$ cat src/rtl/wakeup_tag_broadcaster.sv
// Wakeup tag bus transmitter: turns per-port arbiter grants into registered tag broadcasts.
// Optional macro MD_EARLY_WAKE_EN moves the mul/div broadcast two cycles ahead of writeback.
module wakeup_tag_broadcaster #(
    parameter int ISSUE_NUM = 4,
    parameter int PRF_WIDTH = 6,
    parameter int MD_PORT   = 2,
    parameter int LD_PORT   = 3,
    parameter int MD_LAT    = 32,
    parameter int LD_LAT    = 3
) (
    input  logic                           clk,
    input  logic                           rst,
    input  logic [ISSUE_NUM-1:0]           arbit_grant,
    input  logic [ISSUE_NUM*PRF_WIDTH-1:0] arbit_prd,
    input  logic [ISSUE_NUM-1:0]           arbit_prd_v,
    input  logic                           flush,
    input  logic                           ld_miss,
    output logic [ISSUE_NUM-1:0]           tag_bus_v,
    output logic [ISSUE_NUM*PRF_WIDTH-1:0] tag_bus,
    output logic                           md_busy,
    output logic                           md_grant_err
);

    localparam int CNT_W = $clog2(MD_LAT);

    // MD handshake: arbit_grant[MD_PORT] is accepted only while md_busy is low;
    // a grant seen while md_busy is high is dropped and raises sticky md_grant_err.
    typedef enum logic {MD_IDLE = 1'b0, MD_BUSY = 1'b1} md_state_t;

    md_state_t                       r_md_state;
    md_state_t                       w_md_state_nxt;
    logic [CNT_W-1:0]                r_md_cnt;
    logic [CNT_W-1:0]                w_md_cnt_nxt;
    logic [PRF_WIDTH-1:0]            r_md_tag;
    logic                            r_md_ok;
    logic                            r_md_grant_err;
    logic [ISSUE_NUM-1:0]            r_bus_v;
    logic [ISSUE_NUM*PRF_WIDTH-1:0]  r_bus;
    logic [ISSUE_NUM-1:0]            w_bus_v_nxt;
    logic [ISSUE_NUM*PRF_WIDTH-1:0]  w_bus_nxt;
    logic [ISSUE_NUM-1:0]            w_ok;
    logic                            w_md_grant;
    logic                            w_md_accept;
    logic                            w_md_done;
    logic                            w_md_fire;
    logic [PRF_WIDTH-1:0]            w_md_fire_tag;
    logic                            w_ld_in_v;
    logic                            w_ld_last_v;
    logic [PRF_WIDTH-1:0]            w_ld_last_tag;

    always_comb begin
        w_ok = '0;
        for (int i = 0; i < ISSUE_NUM; i++) begin
            w_ok[i] = arbit_prd_v[i] & (arbit_prd[i*PRF_WIDTH +: PRF_WIDTH] != '0);
        end
    end

    assign w_md_grant  = arbit_grant[MD_PORT];
    assign w_md_accept = (r_md_state == MD_IDLE) & w_md_grant & ~flush;
    assign w_md_done   = (r_md_state == MD_BUSY) & (r_md_cnt == CNT_W'(MD_LAT - 1));
    assign w_ld_in_v   = arbit_grant[LD_PORT] & w_ok[LD_PORT] & ~flush;

    // MD FSM: state register
    always_ff @(posedge clk or posedge rst) begin
        if (rst) begin
            r_md_state <= MD_IDLE;
            r_md_cnt   <= '0;
        end else begin
            r_md_state <= w_md_state_nxt;
            r_md_cnt   <= w_md_cnt_nxt;
        end
    end

    // MD FSM: next state
    always_comb begin
        w_md_state_nxt = r_md_state;
        w_md_cnt_nxt   = r_md_cnt;
        case (r_md_state)
            MD_IDLE: begin
                if (w_md_accept) begin
                    w_md_state_nxt = MD_BUSY;
                    w_md_cnt_nxt   = CNT_W'(1);
                end
            end
            MD_BUSY: begin
                if (flush || w_md_done) begin
                    w_md_state_nxt = MD_IDLE;
                    w_md_cnt_nxt   = '0;
                end else begin
                    w_md_cnt_nxt = r_md_cnt + 1'b1;
                end
            end
            default: begin
                w_md_state_nxt = MD_IDLE;
                w_md_cnt_nxt   = '0;
            end
        endcase
    end

    // MD FSM: outputs
    always_comb begin
        md_busy = (r_md_state == MD_BUSY);
`ifdef MD_EARLY_WAKE_EN
        if (MD_LAT == 3) begin
            w_md_fire     = w_md_accept & w_ok[MD_PORT];
            w_md_fire_tag = arbit_prd[MD_PORT*PRF_WIDTH +: PRF_WIDTH];
        end else begin
            w_md_fire     = (r_md_state == MD_BUSY) & (r_md_cnt == CNT_W'(MD_LAT - 3))
                            & r_md_ok & ~flush;
            w_md_fire_tag = r_md_tag;
        end
`else
        w_md_fire     = w_md_done & r_md_ok & ~flush;
        w_md_fire_tag = r_md_tag;
`endif
    end

    always_ff @(posedge clk or posedge rst) begin
        if (rst) begin
            r_md_tag       <= '0;
            r_md_ok        <= 1'b0;
            r_md_grant_err <= 1'b0;
        end else begin
            if (w_md_accept) begin
                r_md_tag <= arbit_prd[MD_PORT*PRF_WIDTH +: PRF_WIDTH];
                r_md_ok  <= w_ok[MD_PORT];
            end
            if (w_md_grant && (r_md_state == MD_BUSY)) begin
                r_md_grant_err <= 1'b1;
            end
        end
    end

    // Load delay line; the output register is its final stage.
    generate
        if (LD_LAT == 1) begin : g_ld_direct
            assign w_ld_last_v   = w_ld_in_v;
            assign w_ld_last_tag = arbit_prd[LD_PORT*PRF_WIDTH +: PRF_WIDTH];
        end else begin : g_ld_pipe
            logic [LD_LAT-2:0]    r_ld_v;
            logic [PRF_WIDTH-1:0] r_ld_tag [LD_LAT-1];

            always_ff @(posedge clk or posedge rst) begin
                if (rst) begin
                    r_ld_v <= '0;
                    for (int k = 0; k < LD_LAT - 1; k++) begin
                        r_ld_tag[k] <= '0;
                    end
                end else begin
                    r_ld_v[0]   <= w_ld_in_v;
                    r_ld_tag[0] <= arbit_prd[LD_PORT*PRF_WIDTH +: PRF_WIDTH];
                    for (int k = 1; k < LD_LAT - 1; k++) begin
                        r_ld_v[k]   <= r_ld_v[k-1] & ~flush;
                        r_ld_tag[k] <= r_ld_tag[k-1];
                    end
                end
            end

            assign w_ld_last_v   = r_ld_v[LD_LAT-2];
            assign w_ld_last_tag = r_ld_tag[LD_LAT-2];
        end
    endgenerate

    always_comb begin
        w_bus_v_nxt = '0;
        w_bus_nxt   = '0;
        for (int i = 0; i < ISSUE_NUM; i++) begin
            if (i == LD_PORT) begin
                w_bus_v_nxt[i] = w_ld_last_v & ~ld_miss & ~flush;
                if (w_bus_v_nxt[i]) w_bus_nxt[i*PRF_WIDTH +: PRF_WIDTH] = w_ld_last_tag;
            end else if (i == MD_PORT) begin
                w_bus_v_nxt[i] = w_md_fire;
                if (w_bus_v_nxt[i]) w_bus_nxt[i*PRF_WIDTH +: PRF_WIDTH] = w_md_fire_tag;
            end else begin
                w_bus_v_nxt[i] = arbit_grant[i] & w_ok[i] & ~flush;
                if (w_bus_v_nxt[i]) begin
                    w_bus_nxt[i*PRF_WIDTH +: PRF_WIDTH] = arbit_prd[i*PRF_WIDTH +: PRF_WIDTH];
                end
            end
        end
    end

    always_ff @(posedge clk or posedge rst) begin
        if (rst) begin
            r_bus_v <= '0;
            r_bus   <= '0;
        end else begin
            r_bus_v <= w_bus_v_nxt;
            r_bus   <= w_bus_nxt;
        end
    end

    assign tag_bus_v    = r_bus_v;
    assign tag_bus      = r_bus;
    assign md_grant_err = r_md_grant_err;

endmodule

$ cat config.mk
export PLATFORM = ihp-sg13g2
export DESIGN_NAME = wakeup_tag_broadcaster
export DESIGN_NICKNAME = d
export VERILOG_FILES = /design/src/rtl/wakeup_tag_broadcaster.sv
export SDC_FILE = /design/constraint.sdc
export NUM_CORES = 1
export LEC_CHECK = 0
export BUFFER_PORTS_ARGS = -buffer_cell sg13g2_buf_1
export CAP_MARGIN = 40
export CORE_MARGIN = 20
export CORE_UTILIZATION = 36
export CTS_CLUSTER_SIZE = 4
export DETAILED_ROUTE_END_ITERATION = 12
export PLACE_DENSITY = 0.63
export SLEW_MARGIN = 20
export SYNTH_ARGS = -nofsm -noshare
export SYNTH_HDL_FRONTEND = slang
export SYNTH_SLANG_ARGS = --single-unit
$ cat constraint.sdc
create_clock -name clk -period 3.12 [get_ports clk]
set_input_delay 0.312 -clock clk [delete_from_list [all_inputs] [get_ports clk]]
set_output_delay 0.312 -clock clk [all_outputs]
set_load 0.1 [all_outputs]
; Word-level counts from Yosys, hierarchy flattened
; Index checks and enable logic that the tools add are counted.
[op_classes]
addsub = 1
n_reduce_logical = 6
eq_ne = 2
n_mux = 10
n_bitwise = 21
[op_table]
columns = op, n
row1 = 2-to-1 mux 6 bit, 4
row2 = nonzero test 6 bit, 4
row3 = AND 1 bit, 18
row4 = 2-to-1 mux 5 bit, 2
row5 = one-hot mux 5 bit (2 select lines), 1
row6 = adder 5 x 1 -> 5 bit (second input constant), 1
row7 = equality test 5 bit (second input constant), 1
row8 = inverter 1 bit, 3
row9 = 2-to-1 mux 1 bit, 2
row10 = != test 2 bit (second input constant), 1
row11 = one-hot mux 1 bit (2 select lines), 1
row12 = logical AND 1 bit, 1
row13 = logical OR 1 bit, 1
[word_totals]
out_inout_bits = 30
ff_bits = 56
word_cells = 50

; Longest topological paths before layout
[logic_depth]
depth_word = 5
ltp_mapped = 5
mapped_depth_nobuf = 3

; Worst setup path before layout
; No wires, ideal clock.
[synth_timing]
kind = register to register
startpoint = register r_md_state (netlist: md_busy)
endpoint = register r_bus[12] (netlist: tag_bus[12])
slack_ns = 1.904
path_stages_with_launch = 6
path_buffers = 2
t_arrival_ns = 1.100
t_required_ns = 3.004
setup_time_ns = 0.116
path_cell_list = dfrbpq_1 -> buf_4 -> nor2b_1 -> and4_1 -> buf_8 -> and2_1
[synth_via]
elab_chain_len = 4
[synth_lines]
columns = item, line
row1 = "start, declared", 30  ; md_state_t r_md_state;
row2 = "start signal, assigned", 69  ; r_md_state <= w_md_state_nxt;
row3 = AND 1 bit, 60  ; assign w_md_done = (r_md_state == MD_BUSY) & (r_md_cnt == CNT_W'(MD_LAT - 1));
row4 = AND 1 bit (2 in series), 113  ; w_md_fire = w_md_done & r_md_ok & ~flush;
row5 = via w_bus_v_nxt[2], 39  ; logic [ISSUE_NUM-1:0] w_bus_v_nxt;
row6 = 2-to-1 mux 6 bit, 173  ; if (w_bus_v_nxt[i]) w_bus_nxt[i*PRF_WIDTH +: PRF_WIDTH] = w_md_fire_tag;
row7 = via w_bus_nxt[12], 40  ; logic [ISSUE_NUM*PRF_WIDTH-1:0] w_bus_nxt;
row8 = "end signal, assigned", 189  ; r_bus <= w_bus_nxt;
row9 = "end, declared", 38  ; logic [ISSUE_NUM*PRF_WIDTH-1:0] r_bus;
; The timed path passes the listed nets, and every way through them passes these cells.
; A chain may end at the register's enable or synchronous reset.

; Final worst setup path
[layout_timing]
startpoint = register r_md_state (netlist: md_busy)
endpoint = output md_busy
[layout_rtl]
columns = item, line
row1 = "end, declared", 20  ; output logic md_busy,
; No word-level cell between the ends.

==> results.txt <==
Max layer used -> Metal3
TAP cells -> 0
Hold Crit Start -> arbit_prd[23]
Setup TNS -> 0 ns
Sequential area share after synthesis -> 75.5%
Post-DR vias/cell -> 5.19
FF+latch area -> 0.00274 mm^2
Largest net degree at the start of global routing -> 9
Layout area overhead -> 16.9%
Pwr Total -> 1.36 mW
Dpl hpwl -> 4520 um
Buffer and inverter count on the worst path -> 1
Longest Clk Path Bufs -> 2
Initial DRC Count -> 41
Worst-path clk slew -> 0.05 ns
HP Class -> in2reg
Post-Syn Nets -> 174
Area leader, netlist -> dfrbpq_1
Most frequent cells in the layout -> 74 x buf_1, 56 x dfrbpq_1, 24 x and2_1
Worst vdd ir -> 2280 uV
Reg2Reg Capture Point -> tag_bus[17]$_DFF_PP0_
Critical setup path kind -> reg2out
Crit path required time -> 2.81 ns
Commonest non-fill, non-tap cell in the layout -> buf_1
GP Congestion -> 0.560
Synth area leaders -> dfrbpq_1 75%, and2_1 6.0%, mux2_1 3.5%
Vias in the first global route -> 1247
Final Skew -> 0.00295 ns
Seq cells post-synth -> 56
Routed length on Metal4 -> 0 um
Yosys cell types -> 27
Proportion of layout cells with a drive suffix above 1 -> 5.53%
First-pass GRT wire length -> 8450 um
Slew @ Worst Pin -> 0.444 ns
Total setup buffers inserted after CTS -> 0
Length of routed wiring on Metal2 -> 2850 um
Tmin final -> 1.14 ns
Tot GR Track Use -> 3.99%
Kind of end point of the critical path -> output pin
Reg2reg setup slack -> 2.16 ns
WHS Endpoint -> g_ld_pipe.r_ld_tag[11]$_DFF_PP0_
Port Buf Inserts -> 65
Status -> finished, final reports clean
Max_cap viols -> 0
Final net count -> 255
Critical Path Source Type -> flop
Fin. Hold Viols -> 0
Fillers -> 559
Max-fanout violation count -> 0
Pwr per Cell Area -> 319 mW/mm^2
Critical path arrival -> 0.83 ns
CTS Root Cell -> buf_4
WHS Path Cells -> 1
Gr ovfl total -> 0
Worst slew margin -> 82.3%
Final core utilization -> 45.0%
Initial antenna violation count -> 0
Final antenna-violating net count -> 0
TritonCTS clock tree -> done
Hold buffers post-CTS -> 0
Via count -> 1127
Cts repair resizes -> 0
Detail Route Metal3 WL -> 2720 um
Clock Latency Late Sink -> 0.23 ns
R2R Path Start -> r_md_cnt[0]$_DFFE_PP0P_
R2R depth -> 3
I/O pin total -> 66
Final Max Slew Viols -> 0
Mapped Area -> 0.00363 mm^2
DRC Markers -> 0
Count of final setup violators -> 0
Core region area -> 0.00943 mm^2
Area of the multi-input gates -> 816 um^2
Fin crit share -> 36.5%
Unrepaired setup endpoints after global routing -> no
Sink Count -> 56
Die ar. -> 0.0197 mm^2
Top cell family by delay on the critical path -> buffers and inverters
Initial DRT Pass Iterations -> 3
Die height -> 140 um
Crit-path max FO -> 4
Critical path, cell by cell -> buf_1
Post-synth top area share -> 75.5%
Antenna Cells -> 0
Cts bufs inserted -> 9
Pleak -> 342 nW
Post-Route WL -> 5570 um
Row Count -> 25
Post-Syn Instances -> 138
Htree depth -> 3
Die outline width -> 140 um
Initial Util -> 38.5%
Worst path max stage delay -> 0.37 ns
Max Fclk -> 877 MHz
YS warnings -> 1
Syn Area/Cell -> 26.3 um^2
CP max-delay cell -> buf_1
Routed WL per cell -> 25.6 um
## cell usage after synthesis, drive strengths merged
cell type / count
nand2: 1
nor2: 3
mux2: 7
dfrbpq: 56
a21oi: 3
nor2b: 4
nor4: 2
and2: 24
a21o: 1
inv: 4
or4: 2
nand3b: 4
or2: 1
nand3: 2
and3: 2
buf: 4
xor2: 2
xnor2: 2
o21ai: 6
nor3: 3
and4: 2
nand2b: 3
## metal layers
metal | global-route usage, % | vias to the layer above
Metal5 | 0 | -
Metal4 | 0 | 0
Metal3 | 6.84 | 0
Metal2 | 9.44 | 461
Metal1 | - | 666
## power by group
group	internal, mW	switching [mW]
Combinational	0.0337	0.0536
Sequential	1.01	0.0159
Clock	0.106	0.135
Total	1.15	0.204
## state kept, by name, indices dropped and copies added, names as in the netlist
name                count
md_busy                 1
r_md_tag                6
tag_bus                24
r_md_cnt                5
w_ld_last_tag           6
tag_bus_v               4
md_grant_err            1
g_ld_pipe.r_ld_v        2
r_md_ok                 1
g_ld_pipe.r_ld_tag      6
## worst reg2reg max path, delay by kind of cell, from the launching register on
family           cells  stage delay, ns
AND/OR/NAND/NOR      3            0.60
flip-flops           1            0.25
## area by class of cell
class | count | area share (%)
Multi-Input combinational cell | 74 | 19.2
Timing Repair Buffer | 74 | 12.6
Clock buffer | 9 | 3.07
Inverter | 4 | 0.512
Sequential cell | 56 | 64.6
## cell families (layout without fill, tap and decap cells)
| family | Yosys count | in the layout | synth area share, % |
|---|---|---|---|
| AO/OA/AOI/OAI | 10 | 10 | 2.60 |
| flip-flops | 56 | 56 | 75.5 |
| multiplexers | 7 | 7 | 3.49 |
| buffers and inverters | 8 | 87 | 2.05 |
| XOR/XNOR | 4 | 4 | 1.60 |
| AND/OR/NAND/NOR | 53 | 53 | 14.8 |
## worst max-delay path by stage
| stage | from | to | slack [ns] | cells past startpoint |
|---|---|---|---|---|
| after detailed placement | rst | tag_bus[18]$_DFF_PP0_ | 1.72 | 5 |
| after floorplan | rst | g_ld_pipe.r_ld_tag[10]$_DFF_PP0_ | 1.62 | 1 |
| final | md_busy$_DFF_PP0_ | md_busy | 1.98 | 1 |
| after global routing | rst | g_ld_pipe.r_ld_v[1]$_DFF_PP0_ | 1.90 | 5 |
| after CTS | rst | tag_bus[18]$_DFF_PP0_ | 1.96 | 5 |
| after global placement | rst | tag_bus[19]$_DFF_PP0_ | 1.75 | 5 |
## stage by stage
step | std cells | cell area (um^2) | setup slack [ns] | hold slack [ns]
6_report | 217 | 4250 | 1.98 | 0.178
3_3_place_gp | 208 | 4120 | 1.75 | 0.185
4_1_cts | 217 | 4250 | 1.96 | 0.164
3_5_place_dp | 208 | 4120 | 1.72 | 0.184
2_1_floorplan | 138 | 3630 | 1.62 | 0.184
5_1_grt | 217 | 4250 | 1.90 | 0.152
No activity file was read; power rests on OpenSTA's default activity.
